**config.mk**
```make
export PLATFORM = ihp-sg13g2
export DESIGN_NAME = reaction_timer_core
export DESIGN_NICKNAME = d
export VERILOG_FILES = /design/src/rtl/reaction_timer_core.sv
export SDC_FILE = /design/constraint.sdc
export NUM_CORES = 1
export LEC_CHECK = 0
export CAP_MARGIN = 20
export CORE_MARGIN = 22
export CORE_UTILIZATION = 40
export CTS_BUF_LIST = sg13g2_buf_8
export CTS_CLUSTER_SIZE = 5
export DETAILED_ROUTE_END_ITERATION = 10
export DONT_BUFFER_PORTS = 1
export GPL_TIMING_DRIVEN = 0
export PLACE_DENSITY = 0.64
export RECOVER_POWER = 25
export SLEW_MARGIN = 20
export SYNTH_ARGS = -nofsm -noshare
export SYNTH_HDL_FRONTEND = slang
export SYNTH_SLANG_ARGS = --single-unit
```
**constraint.sdc**
```tcl
create_clock -name CLOCK_50 -period 4.8 [get_ports CLOCK_50]
set_clock_uncertainty 0.15 [all_clocks]
set_input_delay 0.48 -clock CLOCK_50 [delete_from_list [all_inputs] [get_ports CLOCK_50]]
set_output_delay 0.48 -clock CLOCK_50 [all_outputs]
set_load 0.03 [all_outputs]
```
**src/rtl/reaction_timer_core.sv**
```systemverilog
// Multi-player reaction timer: tick prescaler, LFSR arming delay, saturating BCD
// reaction counter, false-start detection, winner indication and best-time register.
module reaction_timer_core #(
    parameter int CLK_HZ          = 50000000,
    parameter int TICK_HZ         = 100,
    parameter int PLAYERS         = 2,
    parameter int DIGITS          = 4,
    parameter int MIN_DELAY_TICKS = 200,
    parameter int RAND_BITS       = 8
) (
    input  logic                  CLOCK_50,
    input  logic                  reset,
    input  logic                  request,
    input  logic [PLAYERS-1:0]    stop,
    output logic [4*DIGITS-1:0]   bcd,
    output logic [4*DIGITS-1:0]   best_bcd,
    output logic [PLAYERS-1:0]    winner,
    output logic                  waiting,
    output logic                  test_active,
    output logic                  done,
    output logic                  false_start,
    output logic                  overflow
);
    localparam int DIV   = CLK_HZ / TICK_HZ;
    localparam int PRE_W = (DIV > 1) ? $clog2(DIV) : 1;
    localparam int DLY_W = $clog2(MIN_DELAY_TICKS + (1 << RAND_BITS)) + 1;
    localparam int BW    = 4 * DIGITS;
    localparam logic [BW-1:0] ALL9  = {DIGITS{4'h9}};
    localparam logic [15:0]   RMASK = 16'((32'd1 << RAND_BITS) - 32'd1);

    typedef enum logic [2:0] {IDLE, ARMED, ACTIVE, DONE, FOUL} state_t;

    state_t             state, state_next;
    logic [PRE_W-1:0]   pre;
    logic [15:0]        lfsr;
    logic [DLY_W-1:0]   delay;
    logic               req_prev;
    logic [PLAYERS-1:0] stop_prev;
    logic               req_edge;
    logic [PLAYERS-1:0] stop_edge;
    logic               any_stop;
    logic               tick;
    logic [15:0]        r_val;
    logic               arm, go, foul_ev, stop_ev, count_ev, ovf_ev;

    function automatic logic [15:0] lfsr_step(input logic [15:0] v);
        return {1'b0, v[15:1]} ^ (v[0] ? 16'hB400 : 16'h0000);
    endfunction

    // Saturating BCD increment: all 9s holds, otherwise ripple carry per digit.
    function automatic logic [BW-1:0] bcd_inc_sat(input logic [BW-1:0] v);
        logic [BW-1:0] r;
        logic          carry;
        r     = v;
        carry = 1'b1;
        if (v == ALL9) return v;
        for (int i = 0; i < DIGITS; i++) begin
            if (carry) begin
                if (v[4*i +: 4] == 4'h9) begin
                    r[4*i +: 4] = 4'h0;
                end else begin
                    r[4*i +: 4] = v[4*i +: 4] + 4'h1;
                    carry       = 1'b0;
                end
            end
        end
        return r;
    endfunction

    function automatic logic [PLAYERS-1:0] lowest_set(input logic [PLAYERS-1:0] v);
        return v & (~v + PLAYERS'(1));
    endfunction

    assign req_edge  = request & ~req_prev;
    assign stop_edge = stop & ~stop_prev;
    assign any_stop  = |stop_edge;
    assign tick      = (pre == PRE_W'(DIV - 1));
    assign r_val     = lfsr & RMASK;

    always_ff @(posedge CLOCK_50 or posedge reset) begin
        if (reset) state <= IDLE;
        else       state <= state_next;
    end

    always_comb begin
        state_next  = state;
        arm         = 1'b0;
        go          = 1'b0;
        foul_ev     = 1'b0;
        stop_ev     = 1'b0;
        count_ev    = 1'b0;
        ovf_ev      = 1'b0;
        case (state)
            IDLE, DONE, FOUL: begin
                if (req_edge) begin
                    state_next = ARMED;
                    arm        = 1'b1;
                end
            end
            ARMED: begin
                if (any_stop) begin
                    state_next = FOUL;
                    foul_ev    = 1'b1;
                end else if (tick && delay == DLY_W'(1)) begin
                    state_next = ACTIVE;
                    go         = 1'b1;
                end
            end
            ACTIVE: begin
                // A stop edge wins over a coinciding tick, which is then not counted.
                if (any_stop) begin
                    state_next = DONE;
                    stop_ev    = 1'b1;
                end else if (tick) begin
                    if (bcd == ALL9) begin
                        state_next = DONE;
                        ovf_ev     = 1'b1;
                    end else begin
                        count_ev = 1'b1;
                    end
                end
            end
            default: state_next = IDLE;
        endcase
        waiting     = (state == ARMED);
        test_active = (state == ACTIVE);
        done        = (state == DONE);
        false_start = (state == FOUL);
    end

    always_ff @(posedge CLOCK_50 or posedge reset) begin
        if (reset) begin
            pre       <= '0;
            lfsr      <= 16'hACE1;
            req_prev  <= 1'b0;
            stop_prev <= '0;
            delay     <= '0;
            bcd       <= '0;
            best_bcd  <= ALL9;
            winner    <= '0;
            overflow  <= 1'b0;
        end else begin
            lfsr      <= lfsr_step(lfsr);
            req_prev  <= request;
            stop_prev <= stop;
            if (arm || go || tick) pre <= '0;
            else                   pre <= pre + 1'b1;
            if (arm) begin
                bcd      <= '0;
                winner   <= '0;
                overflow <= 1'b0;
                delay    <= DLY_W'(MIN_DELAY_TICKS) + DLY_W'(r_val);
            end else if (state == ARMED && tick && !any_stop) begin
                delay <= delay - 1'b1;
            end
            if (foul_ev || stop_ev) winner <= lowest_set(stop_edge);
            if (stop_ev && bcd < best_bcd) best_bcd <= bcd;
            if (count_ev) bcd <= bcd_inc_sat(bcd);
            if (ovf_ev) begin
                overflow <= 1'b1;
                winner   <= '0;
            end
        end
    end
endmodule

```
**ihp-sg13g2_excerpts/config.mk**
```make
# Excerpt of ihp-sg13g2/config.mk
# A value set with ?= is a default, which the design's own settings replace.
export DONT_USE_CELLS += \
sg13g2_lgcp_1 \
sg13g2_sighold \
sg13g2_slgcp_1 \
sg13g2_dfrbp_2
export IO_PLACER_V ?= Metal2
export IO_PLACER_H ?= Metal3
export MIN_ROUTING_LAYER    ?= Metal2
export MAX_ROUTING_LAYER    ?= Metal5
```
**ihp-sg13g2_excerpts/tech.lef**
```lef
# Excerpt of ihp-sg13g2/lef/sg13g2_tech.lef
LAYER Metal2
  TYPE ROUTING ;
  DIRECTION VERTICAL ;
  PITCH 0.48 ;
  WIDTH 0.20 ;
END Metal2
LAYER Metal3
  TYPE ROUTING ;
  DIRECTION HORIZONTAL ;
  PITCH 0.42 ;
  WIDTH 0.20 ;
END Metal3
LAYER Metal4
  TYPE ROUTING ;
  DIRECTION VERTICAL ;
  PITCH 0.48 ;
  WIDTH 0.20 ;
END Metal4
LAYER Metal5
  TYPE ROUTING ;
  DIRECTION HORIZONTAL ;
  PITCH 0.42 ;
  WIDTH 0.20 ;
END Metal5
# Excerpt of ihp-sg13g2/lef/sg13g2_stdcell.lef
SITE CoreSite
  CLASS CORE ;
  SIZE 0.48 BY 3.78 ;
END CoreSite
```
**ihp-sg13g2_excerpts/setRC.tcl**
```tcl
# Excerpt of ihp-sg13g2/setRC.tcl
# kohm/um and pF/um, for estimates until the routed wires are extracted.
set_layer_rc -layer Metal2 -resistance 2.53519E-03 -capacitance 1.69121E-04
set_layer_rc -layer Metal3 -resistance 1.54329E-03 -capacitance 1.82832E-04
set_layer_rc -layer Metal4 -resistance 6.31424E-04 -capacitance 1.66454E-04
set_layer_rc -layer Metal5 -resistance 6.84051E-04 -capacitance 8.57431E-05
set_wire_rc -signal -resistance 2.07259E-03 -capacitance 1.73072E-04
set_wire_rc -clock -resistance 2.48603E-03 -capacitance 1.44812E-04
```
**ihp-sg13g2_excerpts/cells.lib**
```liberty
/* Parts of the Liberty data used for synthesis and timing (excerpt, values as in the source). It
   holds, for a selection of cell families, the type with the most total area after synthesis of run
   1. Some cells of the worst setup path after synthesis of run 1 are included. Some of that path's
   arcs have their delay table, in full. The other tables are samples, cut to their first index
   points. Everything else is left out. */
/* ihp-sg13g2/lib/sg13g2_stdcell_typ_1p20V_25C.lib */
library (sg13g2_stdcell_typ_1p20V_25C) {
  delay_model : table_lookup;
  capacitive_load_unit (1,pf);
  leakage_power_unit : "1pW";
  time_unit : "1ns";
  voltage_unit : "1V";
  nom_temperature : 25;
  nom_voltage : 1.2;
  operating_conditions (sg13g2_stdcell_typ_1p20V_25C) {
    process : 1;
    temperature : 25;
    voltage : 1.2;
  }
  lu_table_template (TIMING_DELAY_7x7ds1) {
    variable_1 : input_net_transition;
    variable_2 : total_output_net_capacitance;
  }
  power_lut_template (passive_POWER_7x1ds1) {
    variable_1 : input_transition_time;
  }
  cell (sg13g2_buf_2) {
    area : 9.072;
    pin (X) {
      direction : "output";
      function : "A";
      timing () {
        related_pin : "A";
        timing_sense : positive_unate;
        timing_type : combinational;
        cell_rise (TIMING_DELAY_7x7ds1) {
          index_1 ("0.0186, 0.0966, 0.174, 0.3294, 0.6408, 1.263, 2.5074");
          index_2 ("0.001, 0.0468, 0.078, 0.1296, 0.216, 0.36, 0.6");
          values ( \
            "0.0560683, 0.126202, 0.169967, 0.241918, 0.362315, 0.562233, 0.895548", \
            "0.0935084, 0.164723, 0.20844, 0.280341, 0.400506, 0.601202, 0.934418", \
            "0.117733, 0.190429, 0.234213, 0.306203, 0.42641, 0.626761, 0.960431", \
            "0.152792, 0.229717, 0.272788, 0.344359, 0.46425, 0.664215, 0.997503", \
            "0.200937, 0.287749, 0.330368, 0.401223, 0.520785, 0.719891, 1.05289", \
            "0.26609, 0.368462, 0.411913, 0.48229, 0.601108, 0.800279, 1.13212", \
            "0.354724, 0.48041, 0.528316, 0.600564, 0.719995, 0.917843, 1.24889" \
          );
        }
      }
    }
    pin (A) {
      direction : "input";
      capacitance : 0.00261926;
      rise_capacitance : 0.002663;
      fall_capacitance : 0.00257552;
    }
  }
  cell (sg13g2_dfrbpq_1) {
    area : 48.9888;
    cell_leakage_power : 510.516;
    pin (Q) {
      direction : "output";
      function : "IQ";
    }
    pin (CLK) {
      direction : "input";
      capacitance : 0.00276968;
      rise_capacitance : 0.00296935;
      fall_capacitance : 0.00253673;
      internal_power () {
        rise_power (passive_POWER_7x1ds1) {
          index_1 ("0.0186, 0.0966, 0.174");
          values ( \
            "0.0110468, 0.0106605, 0.0106869" \
          );
        }
      }
    }
    pin (D) {
      direction : "input";
      capacitance : 0.00141962;
      rise_capacitance : 0.00140953;
      fall_capacitance : 0.00142972;
    }
    pin (RESET_B) {
      direction : "input";
      capacitance : 0.00508666;
      rise_capacitance : 0.00509659;
      fall_capacitance : 0.00507838;
    }
    ff (IQ,IQN) {
      clear : "RESET_B'";
      clocked_on : "CLK";
      next_state : "D";
    }
  }
  cell (sg13g2_mux2_1) {
    area : 18.144;
    cell_leakage_power : 246.339;
    pin (X) {
      direction : "output";
      function : "(!S*A0)+(S*A1)";
    }
    pin (A0) {
      direction : "input";
      capacitance : 0.00278055;
      rise_capacitance : 0.00282301;
      fall_capacitance : 0.00273808;
    }
    pin (A1) {
      direction : "input";
      capacitance : 0.00288461;
      rise_capacitance : 0.0029269;
      fall_capacitance : 0.00284232;
    }
    pin (S) {
      direction : "input";
      capacitance : 0.00505031;
      rise_capacitance : 0.00509659;
      fall_capacitance : 0.00500403;
    }
  }
  cell (sg13g2_nand2b_1) {
    area : 9.072;
    pin (Y) {
      direction : "output";
      function : "!(!A_N*B)";
      timing () {
        related_pin : "B";
        timing_sense : negative_unate;
        timing_type : combinational;
        cell_rise (TIMING_DELAY_7x7ds1) {
          index_1 ("0.0186, 0.0966, 0.174, 0.3294, 0.6408, 1.263, 2.5074");
          index_2 ("0.001, 0.0234, 0.039, 0.0648, 0.108, 0.18, 0.3");
          values ( \
            "0.0261567, 0.0904872, 0.133911, 0.205497, 0.325273, 0.524883, 0.85685", \
            "0.0523392, 0.133828, 0.178331, 0.250164, 0.369948, 0.569893, 0.901993", \
            "0.0661732, 0.168479, 0.217948, 0.292339, 0.412477, 0.611799, 0.94405", \
            "0.0846568, 0.222798, 0.284512, 0.370442, 0.498059, 0.700032, 1.03219", \
            "0.107456, 0.302077, 0.38495, 0.496777, 0.649932, 0.870633, 1.21111", \
            "0.133244, 0.404969, 0.52356, 0.674861, 0.878904, 1.1514, 1.53669", \
            "0.157814, 0.532113, 0.700797, 0.920418, 1.20266, 1.57268, 2.06406" \
          );
        }
      }
    }
    pin (A_N) {
      direction : "input";
      capacitance : 0.00224218;
      rise_capacitance : 0.0022721;
      fall_capacitance : 0.00221226;
    }
    pin (B) {
      direction : "input";
      capacitance : 0.00302537;
      rise_capacitance : 0.00314371;
      fall_capacitance : 0.00290704;
    }
  }
  cell (sg13g2_nor2_1) {
    area : 7.2576;
    cell_leakage_power : 82.9235;
    pin (Y) {
      direction : "output";
      function : "!(A+B)";
      timing () {
        related_pin : "B";
        timing_sense : negative_unate;
        timing_type : combinational;
        cell_rise (TIMING_DELAY_7x7ds1) {
          index_1 ("0.0186, 0.0966, 0.174, 0.3294, 0.6408, 1.263, 2.5074");
          index_2 ("0.001, 0.0234, 0.039, 0.0648, 0.108, 0.18, 0.3");
          values ( \
            "0.0354437, 0.167884, 0.257977, 0.406183, 0.654438, 1.06774, 1.75696", \
            "0.0583183, 0.203188, 0.293381, 0.442158, 0.690831, 1.10461, 1.79402", \
            "0.0706742, 0.236449, 0.327929, 0.476635, 0.725244, 1.14, 1.82824", \
            "0.0875366, 0.294866, 0.395804, 0.54924, 0.798443, 1.21217, 1.90141", \
            "0.110238, 0.382659, 0.507416, 0.682432, 0.944948, 1.36212, 2.05097", \
            "0.139966, 0.503209, 0.664244, 0.885028, 1.19355, 1.64636, 2.34522", \
            "0.178398, 0.659607, 0.878351, 1.16965, 1.5666, 2.11326, 2.89652" \
          );
        }
      }
    }
    pin (A) {
      direction : "input";
      capacitance : 0.00304068;
      rise_capacitance : 0.00301218;
      fall_capacitance : 0.00306918;
    }
    pin (B) {
      direction : "input";
      capacitance : 0.00291906;
      rise_capacitance : 0.00299277;
      fall_capacitance : 0.00284534;
    }
  }
  cell (sg13g2_o21ai_1) {
    area : 9.072;
    cell_leakage_power : 126.64;
    pin (Y) {
      direction : "output";
      function : "!((A1+A2)*B1)";
    }
    pin (A1) {
      direction : "input";
      capacitance : 0.00337155;
      rise_capacitance : 0.00346418;
      fall_capacitance : 0.00327892;
    }
    pin (A2) {
      direction : "input";
      capacitance : 0.0033406;
      rise_capacitance : 0.00352754;
      fall_capacitance : 0.00315366;
    }
    pin (B1) {
      direction : "input";
      capacitance : 0.00320963;
      rise_capacitance : 0.00329962;
      fall_capacitance : 0.00311964;
    }
  }
  cell (sg13g2_xnor2_1) {
    area : 14.5152;
    cell_leakage_power : 194.767;
    pin (Y) {
      direction : "output";
      function : "!(A^B)";
    }
    pin (A) {
      direction : "input";
      capacitance : 0.00562179;
      rise_capacitance : 0.00565498;
      fall_capacitance : 0.0055886;
    }
    pin (B) {
      direction : "input";
      capacitance : 0.00508831;
      rise_capacitance : 0.00510961;
      fall_capacitance : 0.00506701;
    }
  }
}
```
; Use of the excerpt's cells after synthesis of run 1
[synth_cells_by_type]
columns = cell_type, n, area_um2
row1 = dfrbpq_1, 86, 4213.0
row2 = mux2_1, 21, 381.0
row3 = xnor2_1, 21, 304.8
row4 = o21ai_1, 27, 244.9
row5 = nor2_1, 33, 239.5
row6 = nand2b_1, 22, 199.6
row7 = buf_2, 15, 136.1
row8 = other types (27), 230, 2207.9
row9 = all cells, 455, 7926.8

; Cell delays on the worst setup path before layout of run 1
; No wires, ideal clock.
[synth_path_start]
kind = input port to flip-flop
input_arrival_ns = 0.4800
[synth_arcs]
columns = cell_type, pins, edges, input_slew_ns, load_pF, arc_delay_ns
row1 = nand2b_1, B->Y, fall->rise, 0.0000, 0.0185, 0.0671
row2 = nand4_1, D->Y, rise->fall, 0.0868, 0.0058, 0.1445
row3 = nor4_1, A->Y, fall->rise, 0.1080, 0.0027, 0.1635
row4 = buf_2, A->X, rise->rise, 0.1195, 0.0395, 0.1609
row5 = buf_8, A->X, rise->rise, 0.0913, 0.0306, 0.1029
row6 = nand4_1, D->Y, rise->fall, 0.0318, 0.0050, 0.1196
row7 = xor2_1, B->X, fall->fall, 0.0988, 0.0028, 0.1179
row8 = nor2_1, B->Y, fall->rise, 0.0522, 0.0014, 0.0478
[synth_capture]
arrival_time_ns = 1.4043
required_ns = 4.5277
slack_ns = 3.1235

==> results.cfg, run 1 <==
[clocking]
cts_hold_buf = 0
htree_levels = 4
cts_tree = done
clock-sinks = 86
clkLatencyLatePin_ps = 230
root_buffer = buf_8
numCtsBuffers = 17
postCtsSetupRepairBufs = 0
clk_pin_slew_ps = 30
cts_resized = 0
cts.path.max_buffers = 2

[synth]
yosysSeqAreaShare_pct = 53.1
synth-seq-cells = 86
synth_top_area_cell = dfrbpq_1
syn_area_um2 = 7930
syn_inst = 455
yosysWarnings = 1
synthFlopType = dfrbpq_1
ys_top_cells_by_area = dfrbpq_1, mux2_1, xnor2_1, o21ai_1, nor2_1
synth_common_cells = dfrbpq_1, inv_1, nor2_1
ys_types = 34
synth_area_per_cell_um2 = 17.4
synth_top_area_share_pct = 53.1
syn_nets = 460
synth_most_common_cell = dfrbpq_1

[global_route]
overflow = 0
antenna_found_initial = 0
grt_pass1_wl_um = 21500
grt_pass1_vias = 3281
grt_max_degree = 17
grtUsageTotal_pct = 5.55

[setup_path]
critPathTopFamily = buffers and inverters
cp.depth = 11
cp-end-kind = register
cp_slowest_cell = dfrbpq_1
worstSetupStartpointType = register
critPathKind = register to register
required_ps = 4760
cp_cell_sequence = buf_4 > buf_1 > nor3_1 > nand2b_1 > a221oi_1 > a21oi_1 > o21ai_1 > buf_2 > buf_2 > buf_1 > mux2_1
cp_slowest_stage_delay_ps = 280
reg2regPathDepth = 11
worstPathArrival_ps = 2110
crit_buf_inv = 5
cp_max_fo = 8

[sta]
hold_violations = 0
drv_slew = 0
fmax_ghz = 0.464
period_share_pct = 44.9
worstMarginPinSlew_ps = 328
slew_headroom_pct = 86.9
drv_fanout = 1
grt_setup_unrepaired = no
post-route-min-period_ps = 2160
setup_viol = 0
setup_tns_ps = 0

[detailed_routing]
postRouteAntennaNets = 0
avgViaCountPerCell = 6.33
first_iter_violations = 193
routedWlPerCell_um = 26.5
num_vias = 3228
drtPass1Iterations = 4
wl_um = 13500
drc = 0

[die]
placementRows = 37
taps = 0
initial_utilization_pct = 40.3
io_pins = 44
die_h_um = 185
coreArea_um2 = 19700
dieArea_um2 = 34100
die_w_um = 185

[cells_and_area]
nets = 507
syn_to_final_growth_pct = 8.31
fillers = 1173
drive_above_1_share_pct = 8.43
num_antenna_cells = 0

[min_path]
hold_class = register to register
hold_path_depth = 0

[placement]
gp_congestion = 0.488
hpwlAfterDp_um = 10400
port_buffers = 0

[power]
cellLeakagePower_nw = 733
ir_worst_vdd_mv = 3.50
powerDensity_nw_per_um2 = 205
p_total_mw = 1.76

[run]
maxCapViolations = 0

[outcome]
violations = max-fanout violations
status = complete, but fails checks
## power breakdown
part / switching [mW] / total [mW] / internal [mW]
logic: 0.106 / 0.188 / 0.0817
clock network: 0.186 / 0.451 / 0.264
registers: 0.0515 / 1.12 / 1.07
## registers in the layout, indices dropped and copies added, names as in the netlist
name / flops
winner: 2
pre: 19
stop_prev: 2
best_bcd: 16
lfsr: 16
overflow: 1
bcd: 16
req_prev: 1
state: 3
delay: 10
## worst reg2reg max path, delay by kind of cell (launching register included)
family,cells,stage delay [ps]
mux,1,220
compound gates,3,370
simple gates,2,180
flops,1,280
buf+inv,5,840
## cell usage in the layout, fill, tap and decap left out, types with 4 or more instances in the layout
| master | n |
|---|---|
| and2_1 | 13 |
| buf_1 | 36 |
| or2_1 | 13 |
| mux2_1 | 21 |
| a21oi_1 | 20 |
| nor2_1 | 33 |
| xor2_1 | 14 |
| buf_2 | 15 |
| o21ai_1 | 27 |
| nor2b_1 | 13 |
| a21o_1 | 7 |
| nand4_1 | 13 |
| nand2_1 | 26 |
| nor4_1 | 13 |
| buf_8 | 19 |
| nand3_1 | 16 |
| dfrbpq_1 | 86 |
| or4_1 | 4 |
| or3_1 | 4 |
| inv_1 | 43 |
| xnor2_1 | 21 |
| a22oi_1 | 7 |
| nor3_1 | 8 |
| nand2b_1 | 22 |
## metrics by stage
step           hold WS, ps  util (%)  std cells  worst slack (ps)  cell area [um^2]
2_1_floorplan         33.6         -        455              2470              7930
3_3_place_gp          35.4      40.3        455              1930              7930
3_5_place_dp          36.9      41.3        483              2580              8130
4_1_cts               45.1      43.6        510              2630              8590
5_1_grt               45.9      43.6        510              2490              8590
6_report              43.3      43.6        510              2640              8590
## final timing paths
| path | slack, ps | startpoint | end |
|---|---|---|---|
| max | 2640 | bcd[3] | best_bcd[15] |
| max reg2reg | 2640 | bcd[3] | best_bcd[15] |
| min reg2reg | 40 | lfsr[9] | lfsr[8] |
| min in group asynchronous | 550 | reset | pre[6] |
| min | 40 | lfsr[9] | lfsr[8] |
| max in group asynchronous | 3520 | reset | bcd[11] |
## final cells by class
cell class | instances | area (um^2) | area share, %
sequential | 86 | 4210 | 49.1
multi-input combinational | 308 | 3250 | 37.8
clock buffer | 17 | 401 | 4.67
buffer | 28 | 285 | 3.32
timing repair buffer | 28 | 203 | 2.37
inverter | 33 | 180 | 2.09
clock inverter | 10 | 54.4 | 0.634
## routing by layer
layer / GRT usage [%] / wire length (um)
Metal2: 14.9 / 7670
Metal3: 8.13 / 5640
Metal4: 0 / 195
Metal5: 0 / 0
## cells by family (layout without fill, tap and decap cells)
kind of cell,after synthesis,in the layout,synth area share [%]
xor+xnor,35,35,6.41
mux,21,21,4.81
simple gates,187,187,21.6
buf+inv,61,116,5.86
compound gates,65,65,8.19
flops,86,86,53.1
Note: power is estimated with default switching activity, not from simulation.
==> inputs of run 2 (changes only) <==
- PLACE_DENSITY: 0.64 -> 0.66
- clock period: 4.8 -> 1.97 ns (I/O delays scaled with it)
==> results.cfg, run 2 (synthesis results as in run 1) <==
[min_path]
hold_class = register to register
hold_path_depth = 0

[power]
switching_share_pct = 19.6
p_seq_share_pct = 63.6
p_sw_mw = 0.842
internal_power_mw = 3.44
ir_worst_vdd_mv = 5.45
p_total_mw = 4.29
p_comb_share_pct = 10.9
cellLeakagePower_nw = 730
powerDensity_nw_per_um2 = 491
p_clk_share_pct = 25.5

[global_route]
grt_pass1_vias = 3339
grt_busiest_layer = Metal2
use_metal4_pct = 0
use_metal3_pct = 8.24
antenna_found_initial = 0
grtUsageTotal_pct = 5.55
metal2_usage_pct = 14.8
grt_pass1_wl_um = 21800
overflow = 0
grt_max_degree = 17

[die]
die_w_um = 185
die_h_um = 185
initial_utilization_pct = 40.3
placementRows = 37
dieArea_um2 = 34100
coreArea_um2 = 19700
io_pins = 44
taps = 0

[detailed_routing]
drtPass1Iterations = 4
first_iter_violations = 195
num_vias = 3317
avgViaCountPerCell = 6.42
routedWlPerCell_um = 26.7
wl_um = 13800
drc = 0
postRouteAntennaNets = 0

[run]
maxCapViolations = 0

[sta]
hold_violations = 0
whs_ps = 45.2
fmax_ghz = 0.533
drv_slew = 0
slew_headroom_pct = 88.5
drv_fanout = 1
setup_slack_ps = 92.2
setup_tns_ps = 0
worstMarginPinSlew_ps = 289
post-route-min-period_ps = 1880
period_share_pct = 95.3
setup_viol = 0

[cells_and_area]
drive_above_1_share_pct = 10.1
top_register = pre
final_cell_mix = dfrbpq_1, inv_1, buf_1
nets = 514
fillers = 1155
final_common_cell = dfrbpq_1
final_util_pct = 44.4
largest_reg_flops = 19
num_antenna_cells = 0
syn_to_final_growth_pct = 10.0

[clocking]
numCtsBuffers = 17
clkLatencyLatePin_ps = 230
cts_tree = done
cts.path.max_buffers = 2
clk_pin_slew_ps = 30
root_buffer = buf_8
clock-sinks = 86
htree_levels = 4

[outcome]
status = complete, but fails checks
violations = max-fanout violations

[setup_path]
cp_max_fo = 8
worstPathArrival_ps = 1830
required_ps = 1920
critPathKind = register to register
cp-end-kind = register
reg2regPathDepth = 11
worstSetupStartpointType = register

[placement]
hpwlAfterDp_um = 10400
gp_congestion = 0.482
port_buffers = 0
pre_cts_ws_ps = -191
run 2: cell types whose count changed in the layout (fill, tap and decap cells not counted), moves of 2 or more:
cell | before | now
buf_4 | 3 | 7
dlygate4sd3_1 | 0 | 4
buf_1 | 36 | 34
dfrbpq_1 | 86 | 84
dfrbpq_2 | 0 | 2
run 2: layout make-up:
cell class	count	area, um^2	area share (%)
Clock buffer	17	401	4.60
Buffer	28	290	3.33
Sequential cell	86	4220	48.3
Multi-Input combinational cell	308	3270	37.4
Timing Repair Buffer	35	316	3.62
Inverter	33	180	2.06
Clock inverter	10	54.4	0.624
run 2: what timing repair did:
item,in CTS,in global routing
setup buffers,1,2
cloned,0,0
pin swaps,0,2
hold endpoints to repair,3,1
endpoints found under the setup margin,15,17
hold buffers,3,1
resized for setup,4,7
run 2: per-stage QoR:
step           cell area (um^2)  instances
6_report                   8720        517
5_1_grt                    8720        517
4_1_cts                    8650        514
3_5_place_dp               8130        483
3_3_place_gp               7930        455
2_1_floorplan              7930        455
run 2: per-layer routing:
metal | share of wire, % | routed length (um) | vias up
Metal4 | 4.2 | 577 | 0
Metal5 | 0 | 0 | -
Metal3 | 42 | 5740 | 86
Metal1 | - | - | 1719
Metal2 | 54 | 7480 | 1512
run 2: power by group through the flow:
stage               clock network, mW  registers, mW  logic (mW)
global route                     1.19           2.74       0.518
global placement                    0           2.74       0.424
detailed placement                  0           2.75       0.463
CTS                              1.13           2.73       0.467
finish                           1.09           2.73       0.467
floorplan                           0           2.72       0.358
run 2: path summary, 6_finish.rpt:
kind	startpoint	to	slack, ps
worst max register to register	bcd[3]	best_bcd[6]	90
max in group asynchronous	reset	lfsr[11]	780
min in group asynchronous	reset	req_prev	140
worst min register to register	lfsr[9]	lfsr[8]	50
worst max-delay path	bcd[3]	best_bcd[6]	90
worst min-delay path	lfsr[9]	lfsr[8]	50
run 2: worst max-delay path, cell delays in order (launching register included):
cell	delay [ps]
dfrbpq_2	230
buf_4	120
buf_2	120
nor3_1	60
nand2b_1	90
a221oi_1	190
a21oi_2	110
o21ai_1	110
buf_4	150
buf_2	110
buf_4	140
mux2_1	170
